Note: the PDK is modified. The flow below ran on ASAP7 with modified .lib files, in which the cells' delays, pin capacitances and power were randomly rescaled. The results are therefore not those of the original ASAP7. The other PDK files (.lef, .gds, wire RC) are unchanged.

--- config.mk ---
export PLATFORM = asap7
export DESIGN_NAME = bin2ascii_streamer
export DESIGN_NICKNAME = d
export VERILOG_FILES = /design/src/rtl/utils_pkg.sv /design/src/rtl/bcd_dabble_step.sv /design/src/rtl/bin2ascii_streamer.sv
export SDC_FILE = /design/constraint.sdc
export NUM_CORES = 1
export LEC_CHECK = 0
export BC_NLDM_LIB_FILES = /design/modified/asap7sc7p5t_AO_RVT_FF_nldm_211120.lib /design/modified/asap7sc7p5t_INVBUF_RVT_FF_nldm_220122.lib /design/modified/asap7sc7p5t_OA_RVT_FF_nldm_211120.lib /design/modified/asap7sc7p5t_SIMPLE_RVT_FF_nldm_211120.lib /design/modified/asap7sc7p5t_SEQ_RVT_FF_nldm_220123.lib
export CORE_AREA = 1 1 18 18.2
export CORNER = BC
export DETAILED_ROUTE_END_ITERATION = 8
export DIE_AREA = 0 0 19 19.2
export DONT_BUFFER_PORTS = 1
export SYNTH_ARGS = -nofsm -noshare
export SYNTH_HDL_FRONTEND = slang
export SYNTH_SLANG_ARGS = --single-unit
--- constraint.sdc ---
# times in ps, capacitances in fF
create_clock -name clock -period 620 [get_ports clock]
set_input_delay 62 -clock clock [delete_from_list [all_inputs] [get_ports clock]]
set_output_delay 62 -clock clock [all_outputs]
set_load 2 [all_outputs]
--- src/rtl/utils_pkg.sv ---
// Shared ASCII constants, streamer state encoding and BCD sizing helper.
package utils_pkg;

    localparam logic [7:0] ASCII_ZERO  = 8'h30;
    localparam logic [7:0] ASCII_MINUS = 8'h2D;
    localparam logic [7:0] ASCII_LF    = 8'h0A;

    typedef enum logic [2:0] {
        IDLE,
        CONVERT,
        SKIP,
        SIGN,
        EMIT,
        TERM
    } state_t;

    // Decimal digits needed to hold any w-bit unsigned value.
    function automatic int num_bcd_digits(input int w);
        int bw;
        bw = w + (w - 4) / 3 + 1;
        return (bw + 3) / 4;
    endfunction

endpackage

--- src/rtl/bcd_dabble_step.sv ---
// One double-dabble iteration: add-3 correction on every digit >= 5, then
// shift the whole digit vector left by one, pulling bit_in into the LSB.
module bcd_dabble_step #(
    parameter int ND = 11
) (
    input  logic [ND*4-1:0] digits_in,
    input  logic            bit_in,
    output logic [ND*4-1:0] digits_out
);

    // A corrected valid digit has bit 3 set exactly when it was >= 5, so the
    // carry into the next digit is the comparison itself.
    logic [ND-1:0] carry;

    for (genvar i = 0; i < ND; i++) begin : g_dig
        logic [3:0] d;
        logic [2:0] lo;

        assign d  = digits_in[i*4 +: 4];
        assign lo = (d >= 4'd5) ? d[2:0] + 3'd3 : d[2:0];
        assign carry[i] = (d >= 4'd5);

        if (i == 0) begin : g_lsd
            assign digits_out[i*4 +: 4] = {lo, bit_in};
        end else begin : g_upper
            assign digits_out[i*4 +: 4] = {lo, carry[i-1]};
        end
    end

    logic unused_top_carry;
    assign unused_top_carry = carry[ND-1];

endmodule

--- src/rtl/bin2ascii_streamer.sv ---
// Streams a W-bit binary value as ASCII decimal (MSD first) plus a terminator.
// Define BIN2ASCII_SIGNED_EN to treat in_data as two's complement with a '-' prefix.
module bin2ascii_streamer
    import utils_pkg::*;
#(
    parameter int         W         = 32,
    parameter logic [7:0] TERM_CHAR = ASCII_LF
) (
    input  logic         clock,
    input  logic         reset,
    input  logic         in_valid,
    output logic         in_ready,
    input  logic [W-1:0] in_data,
    output logic         out_valid,
    input  logic         out_ready,
    output logic [7:0]   out_data,
    output logic         out_last,
    output logic         busy
);

    localparam int ND = num_bcd_digits(W);
    localparam int CW = $clog2(W + 1);
    localparam int DW = $clog2(ND + 1);

    state_t          state, state_nxt;
    logic [W-1:0]    bin, bin_nxt, mag;
    logic [ND*4-1:0] bcd, bcd_nxt, bcd_step, bcd_shl;
    logic [CW-1:0]   cnt, cnt_nxt;
    logic [DW-1:0]   dcnt, dcnt_nxt;
    logic            out_valid_nxt, out_last_nxt;
    logic [7:0]      out_data_nxt;
    logic [3:0]      top_digit, next_digit;

    assign top_digit  = bcd[ND*4-1 -: 4];
    assign next_digit = bcd[ND*4-5 -: 4];
    assign bcd_shl    = {bcd[ND*4-5:0], 4'd0};

    assign in_ready = (state == IDLE);
    assign busy     = (state != IDLE);

    bcd_dabble_step #(.ND(ND)) u_step (
        .digits_in  (bcd),
        .bit_in     (bin[W-1]),
        .digits_out (bcd_step)
    );

`ifdef BIN2ASCII_SIGNED_EN
    logic neg, neg_nxt;
    // Negation in W bits keeps the most-negative value correct as unsigned.
    assign mag = in_data[W-1] ? (~in_data + W'(1)) : in_data;
`else
    assign mag = in_data;
`endif

    always_comb begin
        state_nxt     = state;
        bin_nxt       = bin;
        bcd_nxt       = bcd;
        cnt_nxt       = cnt;
        dcnt_nxt      = dcnt;
        out_valid_nxt = out_valid;
        out_data_nxt  = out_data;
        out_last_nxt  = out_last;
`ifdef BIN2ASCII_SIGNED_EN
        neg_nxt       = neg;
`endif
        case (state)
            IDLE: begin
                if (in_valid) begin
                    state_nxt = CONVERT;
                    bin_nxt   = mag;
                    bcd_nxt   = '0;
                    cnt_nxt   = CW'(W);
                    dcnt_nxt  = DW'(ND);
`ifdef BIN2ASCII_SIGNED_EN
                    neg_nxt   = in_data[W-1];
`endif
                end
            end
            CONVERT: begin
                bcd_nxt = bcd_step;
                bin_nxt = {bin[W-2:0], 1'b0};
                cnt_nxt = cnt - CW'(1);
                if (cnt == CW'(1))
                    state_nxt = SKIP;
            end
            SKIP: begin
                if (top_digit == 4'd0 && dcnt > DW'(1)) begin
                    bcd_nxt  = bcd_shl;
                    dcnt_nxt = dcnt - DW'(1);
                end else begin
                    out_valid_nxt = 1'b1;
`ifdef BIN2ASCII_SIGNED_EN
                    if (neg) begin
                        state_nxt    = SIGN;
                        out_data_nxt = ASCII_MINUS;
                    end else begin
`else
                    begin
`endif
                        state_nxt    = EMIT;
                        out_data_nxt = ASCII_ZERO + {4'd0, top_digit};
                    end
                end
            end
`ifdef BIN2ASCII_SIGNED_EN
            SIGN: begin
                if (out_ready) begin
                    state_nxt    = EMIT;
                    out_data_nxt = ASCII_ZERO + {4'd0, top_digit};
                end
            end
`endif
            // out_valid is already high here, so out_ready alone is the handshake.
            EMIT: begin
                if (out_ready) begin
                    if (dcnt == DW'(1)) begin
                        state_nxt    = TERM;
                        out_data_nxt = TERM_CHAR;
                        out_last_nxt = 1'b1;
                    end else begin
                        bcd_nxt      = bcd_shl;
                        dcnt_nxt     = dcnt - DW'(1);
                        out_data_nxt = ASCII_ZERO + {4'd0, next_digit};
                    end
                end
            end
            TERM: begin
                if (out_ready) begin
                    state_nxt     = IDLE;
                    out_valid_nxt = 1'b0;
                    out_last_nxt  = 1'b0;
                    out_data_nxt  = '0;
                end
            end
            default: state_nxt = IDLE;
        endcase
    end

    always_ff @(posedge clock) begin
        if (reset) begin
            state     <= IDLE;
            bin       <= '0;
            bcd       <= '0;
            cnt       <= '0;
            dcnt      <= '0;
            out_valid <= 1'b0;
            out_data  <= '0;
            out_last  <= 1'b0;
`ifdef BIN2ASCII_SIGNED_EN
            neg       <= 1'b0;
`endif
        end else begin
            state     <= state_nxt;
            bin       <= bin_nxt;
            bcd       <= bcd_nxt;
            cnt       <= cnt_nxt;
            dcnt      <= dcnt_nxt;
            out_valid <= out_valid_nxt;
            out_data  <= out_data_nxt;
            out_last  <= out_last_nxt;
`ifdef BIN2ASCII_SIGNED_EN
            neg       <= neg_nxt;
`endif
        end
    end

endmodule

--- asap7_excerpts/config.mk ---
# Excerpt of asap7/config.mk
# A value set with ?= is a default, which the design's own settings replace.
export DONT_USE_CELLS          = *x1p*_ASAP7* *xp*_ASAP7*
export DONT_USE_CELLS          += SDF* ICG*
export IO_PLACER_H             ?= M4
export IO_PLACER_V             ?= M5
export MIN_ROUTING_LAYER       ?= M2
export MIN_CLK_ROUTING_LAYER   ?= M4
export MAX_ROUTING_LAYER       ?= M7
--- asap7_excerpts/tech.lef ---
# Excerpt of asap7/lef/asap7_tech_1x_201209.lef
LAYER M1
  TYPE ROUTING ;
  DIRECTION VERTICAL ;
  PITCH 0.036 ;
  WIDTH 0.018 ;
END M1
LAYER M2
  TYPE ROUTING ;
  DIRECTION HORIZONTAL ;
  WIDTH 0.018 ;
  PITCH 0.045 0.036 ;
END M2
LAYER M3
  TYPE ROUTING ;
  DIRECTION VERTICAL ;
  PITCH 0.036 ;
  WIDTH 0.018 ;
END M3
LAYER M4
  TYPE ROUTING ;
  DIRECTION HORIZONTAL ;
  PITCH 0.048 ;
  WIDTH 0.024 ;
END M4
LAYER M5
  TYPE ROUTING ;
  DIRECTION VERTICAL ;
  PITCH 0.048 ;
  WIDTH 0.024 ;
END M5
LAYER M6
  TYPE ROUTING ;
  DIRECTION HORIZONTAL ;
  PITCH 0.064 ;
  WIDTH 0.032 ;
END M6
LAYER M7
  TYPE ROUTING ;
  DIRECTION VERTICAL ;
  PITCH 0.064 ;
  WIDTH 0.032 ;
  TYPE ROUTING ;
  DIRECTION VERTICAL ;
END M7
# Excerpt of asap7/lef/asap7sc7p5t_28_R_1x_220121a.lef
SITE asap7sc7p5t
  CLASS CORE ;
  SIZE 0.054 BY 0.270 ;
END asap7sc7p5t
--- asap7_excerpts/setRC.tcl ---
# Excerpt of asap7/setRC.tcl
# Resistance in kohm and capacitance in fF, per um of wire. Final timing uses extracted values instead.
set_layer_rc -layer M2 -resistance 4.62311E-02 -capacitance 1.84542E-01
set_layer_rc -layer M3 -resistance 3.63251E-02 -capacitance 1.53955E-01
set_layer_rc -layer M4 -resistance 2.03083E-02 -capacitance 1.89434E-01
set_layer_rc -layer M5 -resistance 1.93005E-02 -capacitance 1.71593E-01
set_layer_rc -layer M6 -resistance 1.18619E-02 -capacitance 1.76146E-01
set_layer_rc -layer M7 -resistance 1.25311E-02 -capacitance 1.47030E-01
set_wire_rc -signal -resistance 3.23151E-02 -capacitance 1.73323E-01
set_wire_rc -clock -resistance 5.13971E-02 -capacitance 1.44549E-01
--- asap7_excerpts/modified/cells.lib ---
/* modified .lib: these are not the original PDK's values */
/* An excerpt, not the whole library; the values are the modified ones that the flow read. Cells:
   for some kinds of gate, the type with the most instances after synthesis of run 1. It also covers
   part of the worst setup path after synthesis of run 1. Delay tables are given for some arcs of
   that path, cut to the rows and columns near its slews and loads. Where several tables fit an
   arc's edges, the slowest sets its delay; tables that set no delay on this path are left out.
   Further tables are examples, with their first few index points only. Units and nominal
   conditions, the same in each file, are given once. Everything else is left out. */
/* /design/modified/asap7sc7p5t_AO_RVT_FF_nldm_211120.lib (modified) */
library (asap7sc7p5t_AO_RVT_FF_nldm_211120) {
  delay_model : table_lookup;
  capacitive_load_unit (1,ff);
  leakage_power_unit : "1pW";
  time_unit : "1ps";
  voltage_unit : "1V";
  nom_voltage : 0.77;
  lu_table_template (delay_template_7x7_x1) {
    variable_1 : input_net_transition;
    variable_2 : total_output_net_capacitance;
  }
  cell (AOI211x1_ASAP7_75t_R) {
    area : 0.17496;
    leakage_power () {
      value : 40.02;
    }
    pin (Y) {
      direction : output;
      function : "(!A1 * !B * !C) + (!A2 * !B * !C)";
      timing () {
        related_pin : "A2";
        timing_sense : negative_unate;
        timing_type : combinational;
        cell_fall (delay_template_7x7_x1) {
          index_1 ("20, 40");
          index_2 ("1.44, 2.88, 5.76, 11.52");
          values ( \
            "23.9261, 31.4438, 46.0214, 74.9217", \
            "30.616, 39.1193, 53.6235, 82.8391" \
          );
        }
      }
    }
    pin (A1) {
      direction : input;
      capacitance : 0.897455;
    }
    pin (A2) {
      direction : input;
      capacitance : 0.97706;
    }
    pin (B) {
      direction : input;
      capacitance : 0.955572;
    }
    pin (C) {
      direction : input;
      capacitance : 1.03849;
    }
  }
}
/* /design/modified/asap7sc7p5t_INVBUF_RVT_FF_nldm_220122.lib (modified) */
library (asap7sc7p5t_INVBUF_RVT_FF_nldm_211120) {
  lu_table_template (delay_template_7x7_x1) {
    variable_1 : input_net_transition;
    variable_2 : total_output_net_capacitance;
  }
  cell (BUFx12f_ASAP7_75t_R) {
    area : 0.26244;
    pin (Y) {
      direction : output;
      function : "A";
      timing () {
        related_pin : "A";
        timing_sense : positive_unate;
        timing_type : combinational;
        cell_fall (delay_template_7x7_x1) {
          index_1 ("10, 20, 40");
          index_2 ("11.52, 23.04, 46.08");
          values ( \
            "21.5321, 25.5848, 32.7335", \
            "25.7044, 29.7811, 36.9492", \
            "31.8453, 36.0569, 43.3499" \
          );
        }
      }
    }
    pin (A) {
      direction : input;
      capacitance : 3.2782;
    }
  }
  cell (BUFx2_ASAP7_75t_R) {
    area : 0.0729;
    leakage_power () {
      value : 88.7182;
    }
    pin (Y) {
      direction : output;
      function : "A";
    }
    pin (A) {
      direction : input;
      capacitance : 0.727073;
    }
  }
  cell (INVx1_ASAP7_75t_R) {
    area : 0.04374;
    leakage_power () {
      value : 29.0284;
    }
    pin (Y) {
      direction : output;
      function : "!A";
      timing () {
        related_pin : "A";
        timing_sense : negative_unate;
        timing_type : combinational;
        cell_rise (delay_template_7x7_x1) {
          index_1 ("5, 10");
          index_2 ("0.72, 1.44");
          values ( \
            "7.56765, 10.4451", \
            "9.72121, 12.8954" \
          );
        }
      }
    }
    pin (A) {
      direction : input;
      capacitance : 0.663205;
    }
  }
}
/* /design/modified/asap7sc7p5t_OA_RVT_FF_nldm_211120.lib (modified) */
library (asap7sc7p5t_OA_RVT_FF_nldm_211120) {
  lu_table_template (delay_template_7x7_x1) {
    variable_1 : input_net_transition;
    variable_2 : total_output_net_capacitance;
  }
  power_lut_template (power_template_7x7_x1) {
    variable_1 : input_transition_time;
    variable_2 : total_output_net_capacitance;
  }
  cell (OA211x2_ASAP7_75t_R) {
    area : 0.11664;
    leakage_power () {
      value : 73.6129;
    }
    pin (Y) {
      direction : output;
      function : "(A1 * B * C) + (A2 * B * C)";
      timing () {
        related_pin : "B";
        timing_sense : positive_unate;
        timing_type : combinational;
        when : "(A1 * !A2 * C)";
        cell_rise (delay_template_7x7_x1) {
          index_1 ("10, 20");
          index_2 ("1.44, 2.88");
          values ( \
            "25.4157, 28.8918", \
            "27.9992, 31.4759" \
          );
        }
      }
      internal_power () {
        related_pin : "C";
        when : "(!A1 * A2 * B)";
        rise_power (power_template_7x7_x1) {
          index_1 ("5, 10");
          index_2 ("1.44, 2.88, 5.76");
          values ( \
            "0.275733, 0.282941, 0.294036", \
            "0.273176, 0.28014, 0.29133" \
          );
        }
      }
    }
    pin (A1) {
      direction : input;
      capacitance : 0.627753;
    }
    pin (A2) {
      direction : input;
      capacitance : 0.661686;
    }
    pin (B) {
      direction : input;
      capacitance : 0.50694;
    }
    pin (C) {
      direction : input;
      capacitance : 0.518823;
    }
  }
}
/* /design/modified/asap7sc7p5t_SIMPLE_RVT_FF_nldm_211120.lib (modified) */
library (asap7sc7p5t_SIMPLE_RVT_FF_nldm_250407) {
  lu_table_template (delay_template_7x7) {
    variable_1 : input_net_transition;
    variable_2 : total_output_net_capacitance;
  }
  power_lut_template (power_template_7x7) {
    variable_1 : input_transition_time;
    variable_2 : total_output_net_capacitance;
  }
  cell (AND2x2_ASAP7_75t_R) {
    area : 0.08748;
    cell_leakage_power : 74.9394;
    leakage_power () {
      value : 74.9394;
    }
    pin (Y) {
      direction : output;
      function : "(A * B)";
    }
    pin (A) {
      direction : input;
      capacitance : 0.769117;
    }
    pin (B) {
      direction : input;
      capacitance : 0.784735;
    }
  }
  cell (AND4x1_ASAP7_75t_R) {
    area : 0.10206;
    pin (Y) {
      direction : output;
      function : "(A * B * C * D)";
      timing () {
        related_pin : "C";
        timing_sense : positive_unate;
        timing_type : combinational;
        cell_rise (delay_template_7x7) {
          index_1 ("10, 20, 40");
          index_2 ("1.44, 2.88");
          values ( \
            "29.0956, 34.7508", \
            "30.7677, 36.4187", \
            "33.4482, 39.2255" \
          );
        }
      }
    }
    pin (A) {
      direction : input;
      capacitance : 0.894322;
    }
    pin (B) {
      direction : input;
      capacitance : 0.834848;
    }
    pin (C) {
      direction : input;
      capacitance : 0.832471;
    }
    pin (D) {
      direction : input;
      capacitance : 0.856876;
    }
  }
  cell (MAJx2_ASAP7_75t_R) {
    area : 0.13122;
    cell_leakage_power : 139.002;
    leakage_power () {
      value : 139.002;
    }
    pin (Y) {
      direction : output;
      function : "(A * B) + (A * C) + (B * C)";
      timing () {
        related_pin : "A";
        timing_sense : positive_unate;
        timing_type : combinational;
        cell_rise (delay_template_7x7) {
          index_1 ("5, 10");
          index_2 ("1.44, 2.88");
          values ( \
            "16.4109, 18.9499", \
            "17.8372, 20.3722" \
          );
        }
      }
    }
    pin (A) {
      direction : input;
      capacitance : 0.89112;
    }
    pin (B) {
      direction : input;
      capacitance : 1.68844;
    }
    pin (C) {
      direction : input;
      capacitance : 1.45403;
    }
  }
  cell (NAND2x1_ASAP7_75t_R) {
    area : 0.08748;
    cell_leakage_power : 69.3717;
    leakage_power () {
      value : 69.3717;
    }
    pin (Y) {
      direction : output;
      function : "(!A) + (!B)";
      timing () {
        related_pin : "B";
        timing_sense : negative_unate;
        timing_type : combinational;
        cell_rise (delay_template_7x7) {
          index_1 ("5, 10, 20, 40");
          index_2 ("0.72, 1.44, 2.88");
          values ( \
            "6.91487, 9.22642, 13.6277", \
            "8.6623, 11.0072, 15.4181", \
            "11.1513, 14.2524, 19.1639", \
            "14.796, 18.8589, 25.3068" \
          );
        }
      }
      internal_power () {
        related_pin : "B";
        rise_power (power_template_7x7) {
          index_1 ("5, 10, 20");
          index_2 ("0.72, 1.44");
          values ( \
            "0.396258, 0.433238", \
            "0.36141, 0.393495", \
            "0.349091, 0.368285" \
          );
        }
      }
    }
    pin (A) {
      direction : input;
      capacitance : 1.45662;
    }
    pin (B) {
      direction : input;
      capacitance : 1.45874;
    }
  }
  cell (NOR2x1_ASAP7_75t_R) {
    area : 0.08748;
    cell_leakage_power : 55.0475;
    leakage_power () {
      value : 55.0475;
    }
    pin (Y) {
      direction : output;
      function : "(!A * !B)";
      timing () {
        related_pin : "A";
        timing_sense : negative_unate;
        timing_type : combinational;
        cell_rise (delay_template_7x7) {
          index_1 ("5, 10, 20");
          index_2 ("0.72, 1.44, 2.88");
          values ( \
            "9.74749, 12.4614, 17.7693", \
            "11.4984, 14.2988, 19.6333", \
            "13.754, 17.093, 23.0205" \
          );
        }
      }
    }
    pin (A) {
      direction : input;
      capacitance : 1.15481;
    }
    pin (B) {
      direction : input;
      capacitance : 1.17044;
    }
  }
  cell (OR3x1_ASAP7_75t_R) {
    area : 0.08748;
    cell_leakage_power : 99.0171;
    leakage_power () {
      value : 99.0171;
    }
    pin (Y) {
      direction : output;
      function : "(A) + (B) + (C)";
    }
    pin (A) {
      direction : input;
      capacitance : 0.594862;
    }
    pin (B) {
      direction : input;
      capacitance : 0.558;
    }
    pin (C) {
      direction : input;
      capacitance : 0.588104;
    }
  }
  cell (OR4x1_ASAP7_75t_R) {
    area : 0.10206;
    pin (Y) {
      direction : output;
      function : "(A) + (B) + (C) + (D)";
      timing () {
        related_pin : "B";
        timing_sense : positive_unate;
        timing_type : combinational;
        cell_fall (delay_template_7x7) {
          index_1 ("20, 40, 80, 160");
          index_2 ("0.72, 1.44");
          values ( \
            "28.4358, 31.4762", \
            "32.5167, 35.6754", \
            "38.9606, 42.1834", \
            "49.8299, 53.2283" \
          );
        }
      }
    }
    pin (A) {
      direction : input;
      capacitance : 0.597806;
    }
    pin (B) {
      direction : input;
      capacitance : 0.558417;
    }
    pin (C) {
      direction : input;
      capacitance : 0.557224;
    }
    pin (D) {
      direction : input;
      capacitance : 0.573703;
    }
  }
  cell (TIELOx1_ASAP7_75t_R) {
    area : 0.04374;
    cell_leakage_power : 1.13366;
    leakage_power () {
      value : 1.13366;
    }
    pin (L) {
      direction : output;
      function : "0";
    }
  }
  cell (XNOR2x2_ASAP7_75t_R) {
    area : 0.16038;
    cell_leakage_power : 98.7936;
    leakage_power () {
      value : 98.7936;
    }
    pin (Y) {
      direction : output;
      function : "(A * B) + (!A * !B)";
      timing () {
        related_pin : "A";
        timing_sense : non_unate;
        timing_type : combinational;
        cell_rise (delay_template_7x7) {
          index_1 ("5, 10, 20");
          index_2 ("1.44, 2.88, 5.76");
          values ( \
            "28.6147, 31.7437, 37.3614", \
            "30.2092, 33.3456, 38.9577", \
            "32.9998, 36.1323, 41.7588" \
          );
        }
      }
    }
    pin (A) {
      direction : input;
      capacitance : 1.00648;
    }
    pin (B) {
      direction : input;
      capacitance : 0.943336;
    }
  }
}
/* /design/modified/asap7sc7p5t_SEQ_RVT_FF_nldm_220123.lib (modified) */
library (asap7sc7p5t_SEQ_RVT_FF_nldm_220123) {
  lu_table_template (delay_template_7x7) {
    variable_1 : input_net_transition;
    variable_2 : total_output_net_capacitance;
  }
  power_lut_template (passive_power_template_7x1) {
    variable_1 : input_transition_time;
  }
  cell (DFFHQNx1_ASAP7_75t_R) {
    area : 0.2916;
    leakage_power () {
      value : 158.233;
    }
    pin (QN) {
      direction : output;
      function : "IQN";
      timing () {
        related_pin : "CLK";
        timing_sense : non_unate;
        timing_type : rising_edge;
        cell_rise (delay_template_7x7) {
          index_1 ("5, 10");
          index_2 ("0.72, 1.44");
          values ( \
            "29.7043, 32.6359", \
            "31.0885, 33.985" \
          );
        }
      }
    }
    pin (CLK) {
      direction : input;
      capacitance : 0.558551;
      internal_power () {
        when : "(!D * !QN)";
        fall_power (passive_power_template_7x1) {
          index_1 ("5, 10, 20");
          values ( \
            "0.795632, 0.78921, 0.783494" \
          );
        }
      }
    }
    pin (D) {
      direction : input;
      capacitance : 0.664844;
    }
    ff (IQN,IQNN) {
      clocked_on : "CLK";
      next_state : "!D";
    }
  }
}
# results with the modified .lib
Cells and area after synthesis of run 1, for the excerpt's cell types

Cells by type:

| cell             | count | total area (sq um) |
|---|---|---|
| NAND2x1          | 109   | 9.535 |
| DFFHQNx1         | 96    | 27.994 |
| OA211x2          | 76    | 8.865 |
| BUFx2            | 70    | 5.103 |
| AOI211x1         | 38    | 6.648 |
| INVx1            | 33    | 1.443 |
| AND2x2           | 17    | 1.487 |
| NOR2x1           | 13    | 1.137 |
| OR3x1            | 12    | 1.050 |
| OR4x1            | 7     | 0.714 |
| XNOR2x2          | 4     | 0.642 |
| AND4x1           | 4     | 0.408 |
| BUFx12f          | 2     | 0.525 |
| MAJx2            | 1     | 0.131 |
| TIELOx1          | 1     | 0.044 |
| other types (18) | 173   | 19.552 |
| all cells        | 656   | 85.278 |

Slew, load and delay along the worst setup path after synthesis of run 1

OpenSTA, ideal clock, no wires.

Path kind: flip-flop to flip-flop
Clock arrival at the launching flip-flop: 0.0 ps

Arcs:

| cell     | arc       | edge in and out | input slew (ps) | load (fF) | cell delay (ps) | output arrival (ps) |
|---|---|---|---|---|---|---|
| DFFHQNx1 | CLK -> QN | rise -> rise    | 0.0             | 1.37      | 31.0            | 31.0 |
| BUFx4f   | A -> Y    | rise -> rise    | 14.9            | 8.93      | 27.2            | 58.2 |
| AND4x1   | C -> Y    | rise -> rise    | 22.8            | 1.82      | 32.6            | 90.9 |
| AOI211x1 | A2 -> Y   | rise -> fall    | 20.5            | 3.51      | 34.8            | 125.7 |
| OR4x1    | B -> Y    | fall -> fall    | 53.2            | 0.87      | 35.3            | 161.0 |
| BUFx3    | A -> Y    | fall -> fall    | 12.3            | 5.89      | 26.1            | 187.1 |
| BUFx12f  | A -> Y    | fall -> fall    | 18.0            | 13.22     | 25.5            | 212.6 |
| BUFx12f  | A -> Y    | fall -> fall    | 14.4            | 14.59     | 24.5            | 237.1 |
| NAND2x1  | B -> Y    | fall -> rise    | 15.2            | 0.51      | 9.1             | 246.2 |
| OA211x2  | B -> Y    | rise -> rise    | 16.5            | 0.66      | 25.2            | 271.4 |

Arrival: 271.4 ps
Data required time: 606.4 ps
Path slack: 335.0 ps

# results with the modified .lib
==> results of run 1 <==
==> repair_timing <==
item | 4_1_cts | 5_1_grt
resized for setup | 0 | 0
hold endpoints to repair | 38 | 0
hold buffers | 4 | 0
setup buffers | 0 | 0
==> routing by layer <==
| layer | part of all wire | global-route usage | vias to the layer above |
|---|---|---|---|
| M1 | - | - | 2196 |
| M3 | 0.47 | 0.0949 | 208 |
| M7 | 0 | 0 | - |
| M4 | 0.060 | 0.0137 | 33 |
| M5 | 0.030 | 0.0164 | 0 |
| M2 | 0.44 | 0.121 | 3110 |
| M6 | 0 | 0 | 0 |
==> area by class of cell <==
| cell class | instances | area, um2 |
|---|---|---|
| Sequential cell | 96 | 28.0 |
| Clock buffer | 13 | 2.14 |
| Tap cell | 126 | 3.67 |
| Multi-Input combinational cell | 439 | 48.9 |
| Clock inverter | 3 | 0.496 |
| Inverter | 33 | 1.44 |
| Timing Repair Buffer | 8 | 0.758 |
| Tie cell | 2 | 0.0875 |
| Fill cell | 1298 | 203 |
==> worst paths after layout <==
check / end / slack (ps) / cells after the start
worst max register to register: bcd[17] / 201 / 6
worst min register to register: bin[24] / 41 / 1
worst max-delay path: bcd[17] / 201 / 6
worst min-delay path: dcnt[2] / 5 / 2
==> worst reg2reg max path: stages (launching register included) <==
cell and delay (ps):
DFFHQNx1 82, AND2x2 49, OA211x2 36, OR4x2 103, BUFx6f 88, NAND2x1 25, OA211x2 26
==> report_power, final <==
part | total, mW | internal (mW) | switching [mW]
sequential | 0.605 | 0.429 | 0.176
clock | 0.235 | 0.143 | 0.0918
combinational | 0.821 | 0.438 | 0.383
==> cells in the mapped netlist, types with 5 or more instances <==
library cell,count,area [um2]
OR4x1,7,0.714
OAI22x1,27,3.94
OA211x2,76,8.86
OA21x2,34,3.47
AND2x2,17,1.49
AO32x1,13,1.52
AO21x1,19,1.66
OAI21x1,26,3.03
BUFx3,14,1.22
DFFHQNx1,96,28.0
AOI21x1,6,0.700
NOR2x1,13,1.14
AOI211x1,38,6.65
INVx1,33,1.44
NAND2x1,109,9.54
OR2x2,5,0.437
AND3x1,12,1.05
BUFx2,70,5.10
OR3x1,12,1.05
==> state kept, by name, indices dropped and copies added, names as in the netlist <==
signal,flops
cnt,6
out_valid,1
out_data,5
state,3
bin,32
bcd,44
out_last,1
dcnt,4
==> per-stage QoR <==
step | std cells | power, mW
floorplan | 657 | 1.46
global placement | 699 | 1.43
detailed placement | 700 | 1.43
CTS | 720 | 1.66
global route | 720 | 1.72
finish | 720 | 1.66
==> cell families (layout without fill, tap and decap cells) <==
kind of cell,count (synthesis),after routing,synth area share
AO/OA/AOI/OAI,247,247,0.364
AND/OR/NAND/NOR,185,185,0.196
buffers and inverters,120,57,0.0986
flip-flops,96,96,0.328
XOR/XNOR,6,6,0.0113
adder cells (fa/ha/maj),1,1,0.00154
other,1,2,0.000513
==> flow_summary.toml, run 1 <==
[worst_setup_path]
timing.rr.start = "state[0]"
cp_max_fo = 49
critPathMaxStageDelay_ps = 103
critical_path.top_delay_family = "simple AND/OR/NAND/NOR gates"
critical_path_class = "flop to flop"
startpoint_type = "flop"
cp_num_buf_inv = 1
crit_path_frequent_cell = "OA211x2"
cp_data_required_time_ps = 684
cp_slowest_cell = "OR4x2"
path_cells = "AND2x2, OA211x2, OR4x2, BUFx6f, NAND2x1, OA211x2"
startpoint = "state[0]"
cp.arrival_ps = 483
cp-end-kind = "flop"

[finish]
layout_commonest_cell = "NAND2x1"
finalInstanceArea_um2 = 85.5
areaGrowthSynthToFinish_pct = 0.291
final_cell_mix = "NAND2x1, DFFHQNx1, OA211x2"
drive_above_1_share = 0.285
diodes = 0
post-route-util = 0.297
num-nets-final = 625

[sta]
tns_ps = 0
slew_viol_final = 0
hold_slack_ps = 4.91
finalHoldViolCount = 0
finalSetupViolCount = 0
rsz0062_at_grt = "no"
layout_setup_ws_ps = 201
worst_pin_slew_ps = 228
min_period_ps = 419
slew_headroom = 0.287
fmax_mhz = 2390
skew_ps = 6.17
period_share = 0.676

[worst_hold_path]
hp-class = "primary input to flop"
min-delay-start = "reset"

[logic_synthesis]
yosysWarningCount = 1
syn_avg_cell_area_um2 = 0.130
yosys_register_bits = 96
synth_ff_type = "DFFHQNx1"
ys_types = 33
seq_area_frac_synth = 0.328
synthArstFlopShare = 0
synthesis.area_um2 = 85.3
syn_inst = 656

[place]
numPortBuffers = 0
gp_congestion = 0.516
place_area_um2 = 82.6
hpwl_um = 926
place_ws_ps = 211

[power]
p_per_area_nw_per_um2 = 19400
peakVddDrop_mv = 3.76
p_leak_nw = 44.3

[global_route]
grt_start_max_net_pins = 96
grt_pass1_wl_mm = 2.43
grt_pass1_vias = 5014
overflow = 0
track_usage = 0.0503

[routing]
m3_length_um = 701
wl_m4_um = 90
drtAntennaViolNets = 0
first_pass_iters = 4
routedWlPerCell_um = 2.08
wl_mm = 1.50
vias = 5547
first_iter_violations = 109
drc = 0
routedLengthm2_um = 662
avgViaCountPerCell = 7.70

[clock_tree]
clkTransAtPathRegs_ps = 33
cts-buffers-inserted = 9
clock_latency_ps = 74
clockRootBuffer = "BUFx4"
htree_num_levels = 3
clock_path_buffers = 2
cts_tree = "built"
clkSinkCount = 96

[die]
initial_core_util = 0.296
io_pins = 48
die-area_um2 = 365
die_h_um = 19.2
std_cell_rows = 63
die_w_um = 19
coreArea_um2 = 288

[run]
maxCapViolations = 0

[run_status]
status = "completed"
No activity file was read; power rests on OpenSTA's default activity.
==> run 2, diff against run 1 <==
clock period = 395 ps   (was 620 ps; I/O delays follow)
# results with the modified .lib
==> run 2 against run 1 <==
Global-route usage increased by 0.13 points. Hold slack lost 4.6 ps. Highest routed layer unchanged. Non-clock buffer count rose by 40. Final area up 3.9%. Sequential power rose by 56%. Largest power group unchanged. Critical path depth increased by 1. Fmax increased by 29%. Wire length rose by 0.13%. Clock skew up 0.48 ps. Sequential cell count did not move. Sequential share of layout area fell by 1.2 points. Combinational power is 60% higher.
==> flow_summary.toml, run 2 (synthesis gave the netlist of run 1 again) <==
[run_status]
status = "completed"

[global_route]
overflow = 0
grt_pass1_vias = 5154
grt_use_m4 = 0.0145
use_m3 = 0.0999
grt.busiest_layer = "M2"
grt_start_max_net_pins = 57
grt_pass1_wl_mm = 2.51
use_m2 = 0.126
track_usage = 0.0516

[worst_setup_path]
reg2reg_depth = 7
r2r-end = "bin[6]"
timing.rr.start = "state[2]"
cp_max_fo = 47
critical_path_class = "flop to flop"
cp-end-kind = "flop"
cp.arrival_ps = 391
rrSetupSlack_ps = 71
cp_data_required_time_ps = 462
startpoint = "state[2]"
startpoint_type = "flop"

[die]
initial_core_util = 0.296
die_w_um = 19
die_h_um = 19.2
coreArea_um2 = 288
io_pins = 48
die-area_um2 = 365
std_cell_rows = 63

[routing]
wl_mm = 1.50
vias = 5585
first_pass_iters = 3
drc = 0
routedLengthm2_um = 673
first_iter_violations = 144
m3_length_um = 721
avgViaCountPerCell = 7.35
routedWlPerCell_um = 1.98
drtAntennaViolNets = 0
wl_m4_um = 80

[clock_tree]
clkTransAtPathRegs_ps = 35
cts_tree = "built"
clockRootBuffer = "BUFx4"
clock_latency_ps = 76
htree_num_levels = 3
clock_path_buffers = 2
cts-buffers-inserted = 9
clkSinkCount = 96

[sta]
fmax_mhz = 3090
rsz0062_at_grt = "no"
slew_headroom = 0.597
finalSetupViolCount = 0
min_period_ps = 324
finalHoldViolCount = 0
slew_viol_final = 0
layout_setup_ws_ps = 71.2
tns_ps = 0
period_share = 0.820
worst_pin_slew_ps = 129
skew_ps = 6.65

[place]
place_ws_ps = 85.5
place_area_um2 = 83.4
dp.cells = 708
numPortBuffers = 0
gp_congestion = 0.542
hpwl_um = 981

[finish]
final_cell_mix = "NAND2x1, DFFHQNx1, OA211x2"
drive_above_1_share = 0.330
largest_register_ffs = 44
diodes = 0
final_cells = 760
layout_commonest_cell = "NAND2x1"
fillers = 1252
finalInstanceArea_um2 = 88.9
num-nets-final = 665
top_regs = "bcd: 44 flops, bin: 32 flops, cnt: 6 flops"
regArea_um2 = 28.0
areaGrowthSynthToFinish_pct = 4.21
multi_input_area_um2 = 48.9
largest-register = "bcd"

[power]
peakVddDrop_mv = 5.95
p_per_area_nw_per_um2 = 28900
p_leak_nw = 46.5
p_total_mw = 2.57

[worst_hold_path]
hp-class = "primary input to flop"
holdPathStages = 2
hold_end = "bin[5]"
min-delay-start = "reset"

[run]
maxCapViolations = 0
[run 2: worst max-delay path by stage]
stage	slack, ps	depth (start not counted)	endpoint
after floorplan	110	9	bcd[39]
after global placement	87	5	bcd[6]
after detailed placement	85	5	bcd[6]
after CTS	73	7	bin[6]
after global routing	65	7	bin[6]
final	71	7	bin[6]
[run 2: per-layer routing]
layer / share of wire / vias up
M1: - / 2276
M2: 0.45 / 3077
M3: 0.48 / 200
M4: 0.053 / 32
M5: 0.017 / 0
M6: 0 / 0
M7: 0 / -
[run 2: power breakdown]
group | internal [mW] | switching [mW]
combinational | 0.691 | 0.619
sequential | 0.673 | 0.270
clock | 0.162 | 0.156
total | 1.53 | 1.04
[run 2: what timing repair did]
item,CTS,global route
endpoints found under the hold margin,50,0
setup buffers,0,0
hold buffers,36,0
[run 2: area by class of cell]
class | instances | area share
sequential | 96 | 0.315
tap | 126 | 0.0413
multi-input combinational | 439 | 0.551
timing repair buffer | 48 | 0.0451
tie | 2 | 0.000984
clock buffer | 11 | 0.0169
clock inverter | 5 | 0.0138
inverter | 33 | 0.0162
[run 2: stage by stage]
stage	hold slack (ps)	util
after floorplan	38.6	-
after global placement	39.7	0.289
after detailed placement	39.8	0.289
after CTS	3.21	0.308
after global routing	0.279	0.308
final	0.262	0.308
[run 2: worst max-delay path, cell delays in order, from the launching register on]
cell	delay (ps)
DFFHQNx1	63
NAND2x1	40
OR2x4	73
BUFx6f	45
NAND2x1	9
OA211x2	35
AOI211x1	15
BUFx2	25
==> run 3, diff against run 2 <==
clock period = 320 ps   (was 395 ps; I/O delays follow)
# results with the modified .lib
==> run 3 against run 2 <==
Clock power increased by 76%. Combinational power rose by 34%. Largest power group unchanged. Utilization up 1.6 points. Die area did not move. Sequential cell count unchanged. Highest routed layer unchanged. First-iteration DRC count is 6.9% higher. Final area rose by 5.1%. Hold slack better by 2.6 ps. Sequential power rose by 22%. Critical endpoint is now bin[11].
==> flow_summary.toml, run 3 (synthesis gave the netlist of run 1 again) <==
[routing]
drtAntennaViolNets = 0
first_iter_violations = 154
wl_m4_um = 92
vias = 5861
avgViaCountPerCell = 7.28
drc = 0
m3_length_um = 776
routedLengthm2_um = 682
first_pass_iters = 4
routedWlPerCell_um = 1.96
wl_mm = 1.58

[clock_tree]
cts-buffers-inserted = 9
clkTransAtPathRegs_ps = 33
clkSinkCount = 96
clock_latency_ps = 76
post_cts.repair.setup_buffers = 0
clock_path_buffers = 2
htree_num_levels = 3
cts_tree = "built"
clockRootBuffer = "BUFx4"

[power]
p_int_mw = 2.14
p_comb_frac = 0.505
sequentialPowerShare = 0.333
switching_share = 0.382
peakVddDrop_mv = 7.37
p_per_area_nw_per_um2 = 37000
p_leak_nw = 50.9
power_frac_clock = 0.162
p_sw_mw = 1.32

[finish]
num-nets-final = 710
fillers = 1272
final_cell_mix = "NAND2x1, DFFHQNx1, OA211x2"
diodes = 0
largest-register = "bcd"
top_regs = "bcd: 44 flops, bin: 32 flops, cnt: 6 flops"
final_cells = 805
layout_commonest_cell = "NAND2x1"
drive_above_1_share = 0.378
largest_register_ffs = 44
areaGrowthSynthToFinish_pct = 9.47

[place]
hpwl_mm = 1.02
dp.cells = 720
place_ws_ps = 39.1
numPortBuffers = 0
gp_congestion = 0.537

[run]
maxCapViolations = 0

[die]
initial_core_util = 0.296
io_pins = 48
die_h_um = 19.2
die_w_um = 19
die-area_um2 = 365
coreArea_um2 = 288
std_cell_rows = 63

[sta]
period_share = 0.963
finalSetupViolCount = 0
tns_ps = 0
skew_ps = 5.95
fmax_mhz = 3250
layout_setup_ws_ps = 11.9
rsz0062_at_grt = "no"
slew_viol_final = 0
worst_pin_slew_ps = 120
finalHoldViolCount = 0
slew_headroom = 0.626
min_period_ps = 308

[worst_setup_path]
path_cells = "NAND2x1, OR2x4, BUFx6f, NAND2x1, BUFx2, OA211x2, AOI211x1, BUFx2"
startpoint = "state[2]"
r2r-end = "bin[11]"
rrSetupSlack_ps = 12
cp_slowest_cell = "DFFHQNx2"
cp_data_required_time_ps = 386
critical_path_class = "flop to flop"
cp.arrival_ps = 374
critPathMaxStageDelay_ps = 60
reg2reg_depth = 8
cp_max_fo = 25
worstSetupEndpoint = "bin[11]"
startpoint_type = "flop"
timing.rr.start = "state[2]"
cp-end-kind = "flop"

[global_route]
grt_pass1_wl_mm = 2.60
grt_pass1_vias = 5434
overflow = 0
grt_start_max_net_pins = 51
track_usage = 0.0536

[run_status]
status = "completed"

[worst_hold_path]
hp-class = "primary input to flop"
holdPathStages = 4
[run 3: cell count changes in the layout (fill, tap and decap cells not counted), sizes merged]
| cell | before | now |
|---|---|---|
| INV | 35 | 34 |
| CKINVDC | 3 | 2 |
| BUF | 59 | 106 |
[run 3: worst max-delay path, delay by kind of cell, from the launching register on]
kind | cells | cell delay, ps
and+or+nand+nor | 3 | 89
buffers and inverters | 3 | 90
DFF | 1 | 60
AOI/OAI and AO/OA | 2 | 48
[run 3: area by class of cell]
cell class	instances	area (um2)	share of cell area
clock buffers	13	2.67	0.0286
flip-flops and latches	96	28.0	0.300
repair buffers	93	7.70	0.0825
well taps	126	3.67	0.0394
multi-input cells	439	48.9	0.524
clock inverters	3	0.816	0.00875
inverters	33	1.44	0.0155
tie cells	2	0.0875	0.000937
[run 3: metrics by stage]
step	area, um2	total power, mW	util	hold slack [ps]
finish	93.4	3.46	0.324	2.84
global placement	84.7	2.82	0.294	38.1
floorplan	85.3	2.84	-	38.6
detailed placement	84.7	2.82	0.294	37.4
global route	93.4	3.56	0.324	0.423
CTS	93.2	3.46	0.323	0.0674
[run 3: repair_timing]
action	CTS	global route
endpoints found under the hold margin	52	2
hold buffers	67	2
setup endpoints to repair	0	6
[run 3: worst min path at each step]
stage | from | to
floorplan | bin[10] | bin[10]
global placement | reset | bin[6]
detailed placement | reset | bin[6]
CTS | in_data[16] | bin[16]
global route | in_data[2] | bin[2]
finish | in_data[30] | bin[30]
[run 3: power groups by stage]
| stage | registers, mW | clock network, mW | logic [mW] |
|---|---|---|---|
| 2_1_floorplan | 0.966 | 0 | 1.87 |
| 3_3_place_gp | 1.17 | 0 | 1.65 |
| 3_5_place_dp | 1.17 | 0 | 1.65 |
| 4_1_cts | 1.15 | 0.565 | 1.74 |
| 5_1_grt | 1.17 | 0.579 | 1.82 |
| 6_report | 1.15 | 0.561 | 1.75 |
[run 3: metal layers]
layer / vias up / share of wire / global-route usage
M1: 2366 / - / -
M2: 3245 / 0.43 / 0.128
M3: 215 / 0.49 / 0.107
M4: 35 / 0.058 / 0.0143
M5: 0 / 0.016 / 0.0116
M6: 0 / 0 / 0
M7: - / 0 / 0
